--- src/rtl/counter4_run_ctrl.sv ---
// -----------------------------------------------------------------------------
// counter4_run_ctrl
//
// Run controller for the 4-bit enable counter. Accepts CLEAR / RUN commands
// over a valid/ready handshake and turns them into paced single-cycle
// cnt_en / cnt_rst strobes. It also tracks the value the counter should hold
// and checks the counter's feedback in a dedicated SETTLE cycle at the end
// of every command.
//
// Optional feature macro: RUN_CHECK_EN
//   defined   : SETTLE compares cnt_val against exp_val and sets sticky err.
//   undefined : cnt_val is ignored and err is tied low. SETTLE still takes
//               one cycle, so command timing does not change.
//
// Ports:
//   GCLK_Pad   in   clock, rising edge
//   rst_Pad    in   synchronous active-high reset
//   cmd_valid  in   command present
//   cmd_ready  out  command can be accepted (IDLE only)
//   cmd_op     in   0 = CLEAR, 1 = RUN
//   cmd_len    in   RUN: number of enable strobes
//   cmd_gap    in   RUN: idle cycles between consecutive strobes
//   abort      in   stop an in-progress RUN
//   cnt_en     out  enable strobe to the counter
//   cnt_rst    out  clear strobe to the counter
//   cnt_val    in   counter value feedback
//   exp_val    out  expected counter value
//   busy       out  state is not IDLE
//   done       out  one-cycle completion pulse
//   aborted    out  last RUN was ended by abort (sticky until next command)
//   err        out  feedback mismatch (sticky until CLEAR or reset)
// -----------------------------------------------------------------------------
module counter4_run_ctrl #(
    parameter int CNT_W = 4,
    parameter int GAP_W = 4
) (
    input  logic             GCLK_Pad,
    input  logic             rst_Pad,
    input  logic             cmd_valid,
    output logic             cmd_ready,
    input  logic             cmd_op,
    input  logic [CNT_W-1:0] cmd_len,
    input  logic [GAP_W-1:0] cmd_gap,
    input  logic             abort,
    output logic             cnt_en,
    output logic             cnt_rst,
    input  logic [CNT_W-1:0] cnt_val,
    output logic [CNT_W-1:0] exp_val,
    output logic             busy,
    output logic             done,
    output logic             aborted,
    output logic             err
);

    typedef enum logic [2:0] {
        ST_IDLE,
        ST_CLR,
        ST_RUN_EN,
        ST_RUN_GAP,
        ST_SETTLE,
        ST_DONE
    } state_e;

    state_e           state_q, state_d;
    logic [CNT_W-1:0] left_q;      // strobes still to issue, including the current one
    logic [GAP_W-1:0] gap_q;       // latched gap length
    logic [GAP_W-1:0] gap_cnt_q;   // gap cycles remaining in RUN_GAP
    logic [CNT_W-1:0] exp_q;
    logic             err_q;
    logic             aborted_q;
    logic             cmd_ready_q;
    logic             cnt_en_q;
    logic             cnt_rst_q;
    logic             busy_q;
    logic             done_q;

    logic             accept;
    logic             chk_fail;

    assign accept = cmd_valid && cmd_ready_q;

`ifdef RUN_CHECK_EN
    // Counter feedback is registered, so in SETTLE it reflects every strobe
    // issued up to and including the last RUN_EN / CLR cycle.
    assign chk_fail = (state_q == ST_SETTLE) && (cnt_val != exp_q);
`else
    logic unused_cnt_val;
    assign unused_cnt_val = ^cnt_val;
    assign chk_fail       = 1'b0;
`endif

    // NOTE: every variable gets a default at the top of always_comb so no
    // path leaves it unassigned, which would otherwise infer a latch.
    always_comb begin
        state_d = state_q;
        unique case (state_q)
            ST_IDLE: begin
                if (accept) begin
                    if (!cmd_op)                state_d = ST_CLR;
                    else if (cmd_len == '0)     state_d = ST_SETTLE;
                    else                        state_d = ST_RUN_EN;
                end
            end
            ST_CLR:     state_d = ST_SETTLE;
            ST_RUN_EN: begin
                // The last strobe goes straight to SETTLE: no trailing gap.
                if (abort || left_q == CNT_W'(1)) state_d = ST_SETTLE;
                else if (gap_q == '0)             state_d = ST_RUN_EN;
                else                              state_d = ST_RUN_GAP;
            end
            ST_RUN_GAP: begin
                if (abort)                          state_d = ST_SETTLE;
                else if (gap_cnt_q == GAP_W'(1))    state_d = ST_RUN_EN;
            end
            ST_SETTLE:  state_d = ST_DONE;
            ST_DONE:    state_d = ST_IDLE;
            default:    state_d = ST_IDLE;
        endcase
    end

    // NOTE: state and outputs use non-blocking assignments so every register
    // samples the pre-edge values regardless of statement order.
    always_ff @(posedge GCLK_Pad) begin
        if (rst_Pad) begin
            state_q     <= ST_IDLE;
            left_q      <= '0;
            gap_q       <= '0;
            gap_cnt_q   <= '0;
            exp_q       <= '0;
            err_q       <= 1'b0;
            aborted_q   <= 1'b0;
            cmd_ready_q <= 1'b1;
            cnt_en_q    <= 1'b0;
            cnt_rst_q   <= 1'b0;
            busy_q      <= 1'b0;
            done_q      <= 1'b0;
        end else begin
            state_q     <= state_d;

            // Outputs are registered decodes of the next state, so they are
            // glitch-free and aligned with the state they describe.
            cmd_ready_q <= (state_d == ST_IDLE);
            busy_q      <= (state_d != ST_IDLE);
            cnt_en_q    <= (state_d == ST_RUN_EN);
            cnt_rst_q   <= (state_d == ST_CLR);
            done_q      <= (state_d == ST_DONE);

            unique case (state_q)
                ST_IDLE: begin
                    if (accept) begin
                        left_q    <= cmd_len;
                        gap_q     <= cmd_gap;
                        aborted_q <= 1'b0;
                    end
                end
                ST_CLR: begin
                    exp_q <= '0;
                    err_q <= 1'b0;
                end
                ST_RUN_EN: begin
                    // The counter samples this strobe on the same edge.
                    exp_q     <= exp_q + CNT_W'(1);
                    left_q    <= left_q - CNT_W'(1);
                    gap_cnt_q <= gap_q;
                    if (abort) aborted_q <= 1'b1;
                end
                ST_RUN_GAP: begin
                    gap_cnt_q <= gap_cnt_q - GAP_W'(1);
                    if (abort) aborted_q <= 1'b1;
                end
                ST_SETTLE: begin
                    if (chk_fail) err_q <= 1'b1;
                end
                default: ;
            endcase
        end
    end

    assign cmd_ready = cmd_ready_q;
    assign cnt_en    = cnt_en_q;
    assign cnt_rst   = cnt_rst_q;
    assign exp_val   = exp_q;
    assign busy      = busy_q;
    assign done      = done_q;
    assign aborted   = aborted_q;
    assign err       = err_q;

endmodule

--- config.mk ---
export PLATFORM = ihp-sg13g2
export DESIGN_NAME = counter4_run_ctrl
export DESIGN_NICKNAME = d
export VERILOG_FILES = /design/src/rtl/counter4_run_ctrl.sv
export SDC_FILE = /design/constraint.sdc
export NUM_CORES = 1
export LEC_CHECK = 0
export CORE_UTILIZATION = 61
export CTS_CLUSTER_SIZE = 8
export DETAILED_ROUTE_END_ITERATION = 6
export DONT_BUFFER_PORTS = 1
export PLACE_DENSITY = 0.8
export RECOVER_POWER = 100
export SLEW_MARGIN = 20
export SYNTH_ARGS = -nofsm -noshare
export SYNTH_HDL_FRONTEND = slang
export SYNTH_SLANG_ARGS = --single-unit
--- constraint.sdc ---
create_clock -name GCLK_Pad -period 1.09 [get_ports GCLK_Pad]
set_input_delay 0.0545 -clock GCLK_Pad [delete_from_list [all_inputs] [get_ports GCLK_Pad]]
set_output_delay 0.0545 -clock GCLK_Pad [all_outputs]
set_load 0.02 [all_outputs]
; Word-level counts from Yosys, hierarchy flattened
; Index checks and enable logic that the tools add are counted.
; W data, S select, Z words.
[word_totals]
ff_bits = 25
input_bits = 17
[classes]
n_addsub = 3
n_eq_ne = 11
n_mux = 15
n_reduce_logical = 15
[op_table]
columns = operator, n
row1 = $pmux W4 S2, 3
row2 = $mux W3, 6
row3 = $pmux W3 S5, 1
row4 = $eq A3 B2 Y1 const B, 3
row5 = $eq A4 B1 Y1 const B, 2
row6 = $logic_not A4 Y1, 2
row7 = $reduce_bool A2 Y1, 4
row8 = $sub A4 B1 Y4 const B, 2
row9 = $eq A3 B1 Y1 const B, 2
row10 = $eq A3 B3 Y1 const B, 2
row11 = $logic_not A3 Y1, 2
row12 = $add A4 B1 Y4 const B, 1
row13 = $mux W4, 1
row14 = $reduce_and A2 Y1, 2
row15 = $mux W1, 3
row16 = $reduce_and A3 Y1, 1
row17 = $reduce_bool A3 Y1, 1
row18 = $ne A2 B1 Y1 const B, 1
row19 = $ne A2 B2 Y1 const B, 1
row20 = $pmux W1 S2, 1
row21 = $reduce_or A2 Y1, 1
row22 = $logic_and A1 B1 Y1, 1
row23 = $logic_or A1 B1 Y1, 1

; Logic depth before layout (Yosys ltp)
; Gate-level depths: netlist of the first run.
[depth]
depth_word = 6
depth_mapped = 7

; Worst setup path after synthesis of the first run
; No wires, ideal clock.
[synth_path]
kind = register to register
from = register cmd_ready_q (netlist: cmd_ready)
to = register cnt_en_q (netlist: cnt_en)
t_arrival_ns = 0.841
required_ns = 0.970
setup_slack_ns = 0.128
stages_incl_launch_ff = 6
path_buffers = 1
period_less_slack_ns = 0.962
path_cell_list = dfrbpq_1 nand3b_1 buf_1 or4_1 o21ai_1 and4_1
[synth_via]
elab_chain_cells = 4
[synth_rtl]
columns = element, line_no
row1 = "start, declared", 71  ; logic cmd_ready_q;
row2 = "start signal, assigned", 142  ; cmd_ready_q <= (state_d == ST_IDLE);
row3 = $logic_and A1 B1 Y1, 80  ; assign accept = cmd_valid && cmd_ready_q;
row4 = $mux W3, 98  ; if (accept) begin
row5 = $pmux W3 S5, 96  ; unique case (state_q)
row6 = $eq A3 B2 Y1, 144  ; cnt_en_q <= (state_d == ST_RUN_EN);
row7 = "end signal, assigned", 144
row8 = "end, declared", 72  ; logic cnt_en_q;
; Every way passes these cells.
; A chain may end at the register's enable or synchronous reset.

; Worst setup path in the final report of the first run
[layout_path]
from = register state_q[2]
to = register left_q[0]
[layout_via]
elab_chain_cells = 3
[layout_rtl]
columns = element, line_no
row1 = "start, declared", 64  ; state_e state_q, state_d;
row2 = "start signal, assigned", 138  ; state_q <= state_d;
row3 = $eq A3 B2 Y1 / $logic_not A3 Y1 (equally long branches), 148  ; unique case (state_q)
row4 = $reduce_bool A2 Y1 (no line) / $ne A2 B2 Y1 (equally long branches), -
row5 = $reduce_and A2 Y1 (no line), -
row6 = "end signal, assigned", 151  ; left_q <= cmd_len;
row7 = "end signal, assigned", 163  ; left_q <= left_q - CNT_W'(1);
row8 = "end, declared", 65  ; logic [CNT_W-1:0] left_q;
; Parallel ways exist; a longest one is shown, timed or not.

==> results.toml, run 1 <==
[pwr]
ir_drop_mv = 12.2
power.total_mw = 2.31
leakage_nw = 74.1
cellPowerDensity_nw_per_um2 = 767
swShare_pct = 25.3
seqPwrFrac_pct = 63.0
p_int_mw = 1.72
clkPwrFrac_pct = 13.1
net-switching-power_mw = 0.585
combPwrFrac_pct = 23.9

[grt]
grt_pass1_vias = 1281
grt_max_degree = 20
grt-ovfl-total = 0
antenna_found_initial = 0
grt_first_pass_wirelength_um = 7620
track_usage_pct = 6.99

[cells_and_area]
most-common-layout-cells = "dfrbpq_1, tiehi, buf_1"
fillerInstances = 161
area_growth_syn_to_layout_pct = 16.5
drive_above_1_share_pct = 5.02
n_antenna_cell = 0
final_nets = 235
finalInstanceArea_um2 = 3010

[detailed_routing]
antenna_left = 0
drc = 0
wire_per_inst_um = 21.7
via_count = 1304
wl_um = 4750
viasPerCell = 5.95
drt_first_pass_iters = 4
first_iter_violations = 116

[placed_design]
finalWeightedCongestion = 0.476
dp_hpwl_um = 3490
place_ws_ps = 17.6
io_buffers = 0
placed_area_um2 = 2770

[sta]
drv_fanout = 0
hold_ws_ps = 11.1
tightest_slew_ps = 252
hold_viol_final = 0
setup_ws_ps = 53.0
finClkSkew_ps = 10.0
grt_setup_unrepaired = "no"
timing.fmax_mhz = 964
setup_viol = 0
setup_tns_ps = 0
period_minus_slack_ps = 1040
timing.final.crit_share_pct = 95.1
maxSlewHeadroom_pct = 90.0
slew_violations = 0

[worst_setup_path]
crit_type = "reg -> reg"
required_ps = 1160
cp-end-kind = "register"
cp-start-kind = "register"
critical_path.cell_chain = "nand3b_1, buf_2, nor2_2, nand2_1, a221oi_1"
crit_slowest_cell = "dfrbpq_1"
reg2reg_from = "state_q[2]"
critPathMaxStageDelay_ps = 210
reg2reg_depth = 5
r2r_end = "left_q[0]"
worstPathArrival_ps = 1100
reg2reg_slack_ps = 50
cp_max_fo = 7

[die]
placementRows = 16
ios = 28
die-area_um2 = 10000
n_tap_cell = 0
initial_core_util_pct = 66.0
die_w_um = 100
die-height_um = 100
core-area_um2 = 3920

[hold_path]
min_to = "state_q[0]"
hp-class = "in -> reg"
min-delay-start = "abort"
holdPathStages = 3

[yosys]
synthCells = 166
synth_cell_types = 31
mappedNetlistArea_um2 = 2590
yosysSeqAreaShare_pct = 47.4
yosys_register_bits = 25
ys_warn_count = 1
syn_avg_cell_area_um2 = 15.6

[cts]
clk_pin_slew_ps = 80
htree_num_levels = 2
cts-root-buf = "buf_2"
cts_made_buffers = 5
worstSkewPairLatency_ps = 200
cts_tree = "done"
cts_sinks = 25
cts_buffer_depth = 2

[run_status]
status = "finished clean"

[flow_run]
maxCapViolations = 0
-- flip-flops by register name, summed over array words and instances, names as in the netlist --
name / count
aborted: 1
cnt_rst: 1
gap_q: 4
gap_cnt_q: 4
exp_val: 4
state_q: 3
left_q: 4
cmd_ready: 1
done: 1
cnt_en: 1
busy: 1
-- power by group through the flow --
stage / logic (mW) / clock network [mW] / registers [mW]
after floorplan: 0.404 / 0 / 1.48
after global placement: 0.474 / 0 / 1.48
after detailed placement: 0.495 / 0 / 1.48
after CTS: 0.521 / 0.310 / 1.45
after global routing: 0.614 / 0.347 / 1.46
final: 0.553 / 0.302 / 1.45
-- what timing repair did --
item	CTS	global route
setup buffers	0	3
setup endpoints to repair	0	6
resized for setup	0	3
hold buffers	8	0
hold endpoints to repair	19	0
-- Yosys cell counts --
master / number / area share [%]
buf_4: 3 / 1.7
buf_1: 5 / 1.4
or2_1: 5 / 1.8
buf_2: 2 / 0.70
nor2b_1: 4 / 1.4
nor4_1: 4 / 1.7
nand3b_1: 2 / 0.98
and4_1: 1 / 0.56
buf_8: 1 / 0.91
nor3_1: 10 / 3.5
or4_1: 1 / 0.56
a21oi_1: 17 / 6.0
inv_1: 9 / 1.9
tiehi: 1 / 0.28
a21o_1: 3 / 1.5
nand2b_1: 2 / 0.70
tielo: 1 / 0.28
xnor2_1: 2 / 1.1
nand2_1: 14 / 3.9
mux2_1: 6 / 4.2
a221oi_1: 2 / 1.1
nor2_1: 15 / 4.2
and3_1: 3 / 1.5
o21ai_1: 15 / 5.3
nand2_2: 1 / 0.42
nand2b_2: 1 / 0.56
or3_1: 2 / 0.98
nor2_2: 1 / 0.42
dfrbpq_1: 25 / 47
and2_1: 3 / 1.1
a22oi_1: 5 / 2.1
-- stage by stage --
| stage | instances | utilization (%) |
|---|---|---|
| 6_report | 219 | 76.9 |
| 2_1_floorplan | 190 | - |
| 5_1_grt | 219 | 76.9 |
| 3_5_place_dp | 197 | 70.6 |
| 4_1_cts | 213 | 75.6 |
| 3_3_place_gp | 197 | 70.6 |
-- critical path, delay by kind of cell, from the launching register on --
family / cells / cell delay, ps
flops: 1 / 210
buf+inv: 1 / 140
simple gates: 3 / 420
compound gates: 1 / 140
-- cell type report --
class | count | area (um2) | area share (%)
repair buffers | 32 | 308 | 10.2
inverters | 9 | 49.0 | 1.63
tie cells | 26 | 189 | 6.27
clock buffers | 5 | 45.4 | 1.51
multi-input cells | 119 | 1180 | 39.2
flip-flops and latches | 25 | 1220 | 40.7
clock inverters | 3 | 16.3 | 0.542
-- metal layers --
metal / track usage (%) / wire, um / vias to the layer above
Metal1: - / - / 670
Metal2: 18.5 / 2530 / 585
Metal3: 10.2 / 1990 / 49
Metal4: 0.348 / 230 / 0
Metal5: 0 / 0 / -
-- cell families (layout without fill, tap and decap cells) --
group	after synthesis	count (layout)	share of synthesized area [%]
flops	25	25	47.4
simple gates	69	69	24.2
compound gates	42	42	15.9
xor+xnor	2	2	1.12
mux	6	6	4.21
buf+inv	20	49	6.60
other cells	2	26	0.561
-- how the worst max path moves through the flow --
stage               cells after the start  startpoint           end  slack [ps]
floorplan                               5   cmd_ready        cnt_en         130
global placement                        5  state_q[1]  gap_cnt_q[0]          60
detailed placement                      4  state_q[1]     left_q[2]          20
CTS                                     4  state_q[1]     left_q[2]           3
global route                            5  state_q[2]     left_q[0]         0.7
finish                                  5  state_q[2]     left_q[0]          50
(Power assumes the default switching activity.)
==> run 2, diff against run 1 <==
--- a/config.mk
+++ b/config.mk
@@ -5,11 +5,12 @@
 export SDC_FILE = /design/constraint.sdc
 export NUM_CORES = 1
 export LEC_CHECK = 0
-export CORE_UTILIZATION = 61
+export ABC_AREA = 1
+export CORE_UTILIZATION = 55
 export CTS_CLUSTER_SIZE = 8
 export DETAILED_ROUTE_END_ITERATION = 6
 export DONT_BUFFER_PORTS = 1
-export PLACE_DENSITY = 0.8
+export PLACE_DENSITY = 0.76
 export RECOVER_POWER = 100
 export SLEW_MARGIN = 20
 export SYNTH_ARGS = -nofsm -noshare
==> constraint.sdc (replaced) <==
create_clock -name GCLK_Pad -period 0.9 [get_ports GCLK_Pad]
set_input_delay 0.09 -clock GCLK_Pad [delete_from_list [all_inputs] [get_ports GCLK_Pad]]
set_output_delay 0.09 -clock GCLK_Pad [all_outputs]
set_load 0.02 [all_outputs]
==> run 2 against run 1 <==
The run now ends with negative hold slack, negative setup slack unresolved; register-to-register slack lost 140 ps; power increased by 43%; non-clock buffer count is 2 higher; critical path type unchanged; critical endpoint is now cmd_ready.
==> results.toml, run 2 <==
[run_status]
status = "complete, but fails checks"
violations = "negative hold slack, negative setup slack"

[die]
placementRows = 17
core-area_um2 = 4230
initial_core_util_pct = 57.5
n_tap_cell = 0
die_w_um = 101
die-height_um = 101
ios = 28
die-area_um2 = 10300

[yosys]
netlist_top_cells_count = "nor2_1, dfrbpq_1, inv_1"
yosysSeqAreaShare_pct = 50.4
mappedNetlistArea_um2 = 2430
yosys_register_bits = 25
syn_avg_cell_area_um2 = 14.4
synth_cell_types = 26
synthCells = 169
ys_warn_count = 1
netlist_top_cells_area = "dfrbpq_1, nor2_1, a21oi_1, nand2_1, o21ai_1"
yosysMostFrequentCell = "nor2_1"
synth_flop_cell = "dfrbpq_1"
synth_top_cell_area_share_pct = 50.4
yosys.area.top_type = "dfrbpq_1"

[pwr]
cellPowerDensity_nw_per_um2 = 1050
leakage_nw = 85.3
ir_drop_mv = 13.8

[sta]
period_minus_slack_ps = 983
slew_violations = 0
grt_setup_unrepaired = "yes"
setup_ws_ps = -83.1
maxSlewHeadroom_pct = 93.6
timing.fmax_mhz = 1020
drv_fanout = 0
hold_viol_final = 14
timing.final.crit_share_pct = 109
finClkSkew_ps = 9.51
hold_ws_ps = -70.1
tightest_slew_ps = 160
setup_viol = 18

[detailed_routing]
drc = 0
drt_first_pass_iters = 4
wire_per_inst_um = 19.8
wl_metal2_um = 2710
topRoutingLayerUsed = "Metal4"
wl_um = 4580
via_count = 1257
viasPerCell = 5.44
metal3_length_um = 1580
first_iter_violations = 144
antenna_left = 0
wl_metal4_um = 294

[worst_setup_path]
cp-start-kind = "register"
cp_max_fo = 4
worstPathArrival_ps = 1090
required_ps = 1000
cp-end-kind = "register"
crit_start = "state_q[1]"
reg2reg_depth = 9
r2r_end = "cmd_ready"
crit_type = "reg -> reg"
crit_end = "cmd_ready"
reg2reg_slack_ps = -80
reg2reg_from = "state_q[1]"

[placed_design]
finalWeightedCongestion = 0.468
dp_hpwl_um = 3340
io_buffers = 0
placed_area_um2 = 2770

[grt]
grt-ovfl-total = 0
antenna_found_initial = 0
grt_pass1_vias = 1172
track_usage_pct = 6.28
grt_max_degree = 16
grt_first_pass_wirelength_um = 7110

[cells_and_area]
area_growth_syn_to_layout_pct = 29.1
drive_above_1_share_pct = 26.4
most-common-layout-cells = "tiehi, nor2_1, dfrbpq_1"
fillerInstances = 202
finalInstanceArea_um2 = 3140
seq_area_um2 = 1230
final_nets = 247
multi_input_area_um2 = 1110
n_antenna_cell = 0
layout_commonest_cell = "tiehi"

[cts]
cts_made_buffers = 5
cts_tree = "done"
htree_num_levels = 2
worstSkewPairLatency_ps = 210
cts-root-buf = "buf_2"
cts_buffer_depth = 2
clk_pin_slew_ps = 70
cts_sinks = 25

[flow_run]
maxCapViolations = 0

[hold_path]
hp-class = "in -> reg"
holdPathStages = 1
run 2: cell types whose count changed after synthesis, moves of 5 or more:
cell     previous run  this run
inv_1               9        21
or2_1               5         0
nor3_1             10         4
mux2_1              6         0
nand3_1             0         9
nor2_1             15        32
run 2: kinds of logic after synthesis:
kind of cell	after synthesis	synth area share, %
simple gates	77	26.2
flops	25	50.4
other cells	2	0.597
compound gates	35	13.9
xor+xnor	2	1.19
buf+inv	28	7.69
run 2: worst min path at each step:
stage | from | to | slack, ps
6_report | rst_Pad | exp_val[3] | -70
5_1_grt | rst_Pad | state_q[2] | -100
4_1_cts | rst_Pad | state_q[2] | -70
3_5_place_dp | rst_Pad | state_q[2] | 150
3_3_place_gp | rst_Pad | state_q[2] | 150
2_1_floorplan | rst_Pad | exp_val[2] | 150
run 2: per-stage QoR:
| step | TNS, ps | std cells | worst slack, ps | utilization, % | total power [mW] |
|---|---|---|---|---|---|
| floorplan | 0 | 193 | 0.471 | - | 2.43 |
| global placement | -632 | 218 | -71.4 | 65.7 | 2.62 |
| detailed placement | -1140 | 218 | -127 | 65.7 | 2.65 |
| CTS | -509 | 231 | -73.2 | 71.1 | 3.14 |
| global route | -2650 | 231 | -189 | 74.2 | 3.47 |
| finish | -864 | 231 | -83.1 | 74.2 | 3.30 |
run 2: metal layers:
| metal | GRT usage, % | vias to the layer above |
|---|---|---|
| Metal3 | 7.95 | 56 |
| Metal4 | 0 | 0 |
| Metal2 | 18.7 | 535 |
| Metal5 | 0 | - |
| Metal1 | - | 666 |
run 2: power by group:
part,internal (mW),switching (mW)
logic,0.484,0.575
registers,1.79,0.103
clock network,0.122,0.226
total,2.40,0.904
run 2: worst max-delay path, stage by stage (launching register included):
cell and delay, ps:
dfrbpq_2 210, buf_2 80, nor3_2 110, nand2_2 130, nor2_2 100, inv_2 50, nand2_2 40, nor2b_2 30
nor2_2 80, nor2_2 30
run 2: area by class of cell:
cell class,instances,share of cell area (%)
sequential,25,39.2
multi-input combinational,114,35.5
timing repair buffer,34,12.4
tie,26,6.02
inverter,24,4.92
clock buffer,5,1.45
clock inverter,3,0.521
run 2: repair_timing:
item                                   in CTS  in global routing
setup endpoints to repair                  20                 23
pin swaps                                  10                 23
endpoints found under the hold margin      14                 14
resized for setup                          26                 27
setup buffers                               5                  4
==> run 3, diff against run 2 <==
==> constraint.sdc (replaced) <==
create_clock -name GCLK_Pad -period 0.9 [get_ports GCLK_Pad]
set_input_delay 0.045 -clock GCLK_Pad [delete_from_list [all_inputs] [get_ports GCLK_Pad]]
set_output_delay 0.045 -clock GCLK_Pad [all_outputs]
set_load 0.02 [all_outputs]
==> run 3 against run 2 <==
The run still ends with negative hold slack, negative setup slack unresolved; routed wire length is 5.3% higher; clock-buffer cell count stayed put; final cell count increased by 5.2%; sequential cell count unchanged; non-clock buffer count up 12; critical endpoint is now cnt_en.
==> results.toml, run 3 (same netlist as run 2, synthesis figures left out) <==
[run_status]
status = "complete, but fails checks"
violations = "negative hold slack, negative setup slack"

[sta]
setup_ws_ps = -107
maxSlewHeadroom_pct = 92.5
grt_setup_unrepaired = "yes"
slew_violations = 0
tightest_slew_ps = 187
setup_tns_ps = -1430
drv_fanout = 0
period_minus_slack_ps = 1010
hold_ws_ps = -135
finClkSkew_ps = 13.0
hold_viol_final = 14
timing.fmax_mhz = 993
timing.final.crit_share_pct = 112
setup_viol = 21

[worst_setup_path]
cp-start-kind = "register"
worstPathArrival_ps = 1090
crit_slowest_cell = "dfrbpq_2"
cp_max_fo = 3
cp-end-kind = "register"
crit_type = "reg -> reg"
reg2reg_slack_ps = -110
critical_path.cell_chain = "buf_1, nor3_2, nand3_1, nor2b_2, o21ai_1, nor2_1"
critPathMaxStageDelay_ps = 220
required_ps = 990

[detailed_routing]
metal3_length_um = 1690
topRoutingLayerUsed = "Metal4"
wl_metal2_um = 2780
wl_um = 4820
viasPerCell = 5.53
wire_per_inst_um = 19.8
wl_metal4_um = 351
antenna_left = 0
first_iter_violations = 129
via_count = 1344
drt_first_pass_iters = 4
drc = 0

[cts]
htree_num_levels = 2
worstSkewPairLatency_ps = 220
cts_sinks = 25
cts_buffer_depth = 2
cts_tree = "done"
clk_pin_slew_ps = 80
cts-root-buf = "buf_2"
cts_made_buffers = 5
hold_buffers = 6

[die]
core-area_um2 = 4230
initial_core_util_pct = 57.5
n_tap_cell = 0
ios = 28
die_w_um = 101
placementRows = 17
die-height_um = 101
die-area_um2 = 10300

[cells_and_area]
layout_commonest_cell = "buf_1"
final_nets = 259
area_growth_syn_to_layout_pct = 29.3
multi_input_area_um2 = 1090
most-common-layout-cells = "buf_1, nor2_1, tiehi"
seq_area_um2 = 1230
fillerInstances = 187
n_antenna_cell = 0
drive_above_1_share_pct = 20.2

[hold_path]
hp-class = "in -> reg"

[grt]
grt-ovfl-total = 0
grt_pass1_vias = 1243
track_usage_pct = 6.86
grt_first_pass_wirelength_um = 7720
grt_max_degree = 16
antenna_found_initial = 0

[placed_design]
place_ws_ps = -112
finalWeightedCongestion = 0.470
io_buffers = 0
dp_hpwl_um = 3570

[pwr]
net-switching-power_mw = 0.893
combPwrFrac_pct = 29.3
ir_drop_mv = 7.96
swShare_pct = 27.9
clkPwrFrac_pct = 11.4
cellPowerDensity_nw_per_um2 = 1020
seqPwrFrac_pct = 59.3
p_int_mw = 2.30
leakage_nw = 86.7

[flow_run]
maxCapViolations = 0
-- run 3: per-layer routing --
metal	GRT usage, %	vias up
Metal1	-	688
Metal2	20.5	590
Metal3	8.43	66
Metal4	0.329	0
Metal5	0	-
-- run 3: worst max-delay path, delay by kind of cell (launching register included) --
family | cells | cell delay (ps)
AND/OR/NAND/NOR | 4 | 460
flip-flops | 1 | 220
AO/OA/AOI/OAI | 1 | 120
buffers and inverters | 1 | 80
-- run 3: path summary, 6_finish.rpt --
kind	start	end	cells after the start
setup / recovery	state_q[1]	cnt_en	6
hold / removal	rst_Pad	state_q[2]	1
setup reg to reg	state_q[1]	cnt_en	6
hold reg to reg	gap_q[1]	gap_q[1]	2
-- run 3: stage by stage --
| step | power, mW | hold slack (ps) | util (%) | cell area, um2 | std cells |
|---|---|---|---|---|---|
| after CTS | 3.10 | -131 | 72.0 | 3040 | 237 |
| final | 3.20 | -135 | 74.3 | 3140 | 243 |
| after floorplan | 2.43 | 101 | - | 2610 | 193 |
| after global placement | 2.62 | 108 | 65.6 | 2770 | 218 |
| after detailed placement | 2.66 | 109 | 65.6 | 2770 | 218 |
| after global routing | 3.35 | -157 | 74.3 | 3140 | 243 |
-- run 3: power groups by stage --
stage / logic (mW) / clock network, mW / registers (mW)
floorplan: 0.494 / 0 / 1.93
global placement: 0.705 / 0 / 1.92
detailed placement: 0.735 / 0 / 1.92
CTS: 0.831 / 0.370 / 1.90
global route: 1.03 / 0.407 / 1.91
finish: 0.935 / 0.365 / 1.90
-- run 3: layout make-up --
class                   instances  area share [%]
clock buffers                   5            1.44
flip-flops and latches         25            39.2
inverters                      24            4.79
clock inverters                 3           0.520
multi-input cells             114            34.6
tie cells                      26            6.01
repair buffers                 46            13.5
-- run 3: repair_timing --
| item | CTS | global route |
|---|---|---|
| hold endpoints to repair | 19 | 14 |
| gates resized for setup | 19 | 15 |
| pin swaps | 12 | 7 |
| setup buffers | 7 | 7 |
| endpoints found under the setup margin | 22 | 24 |
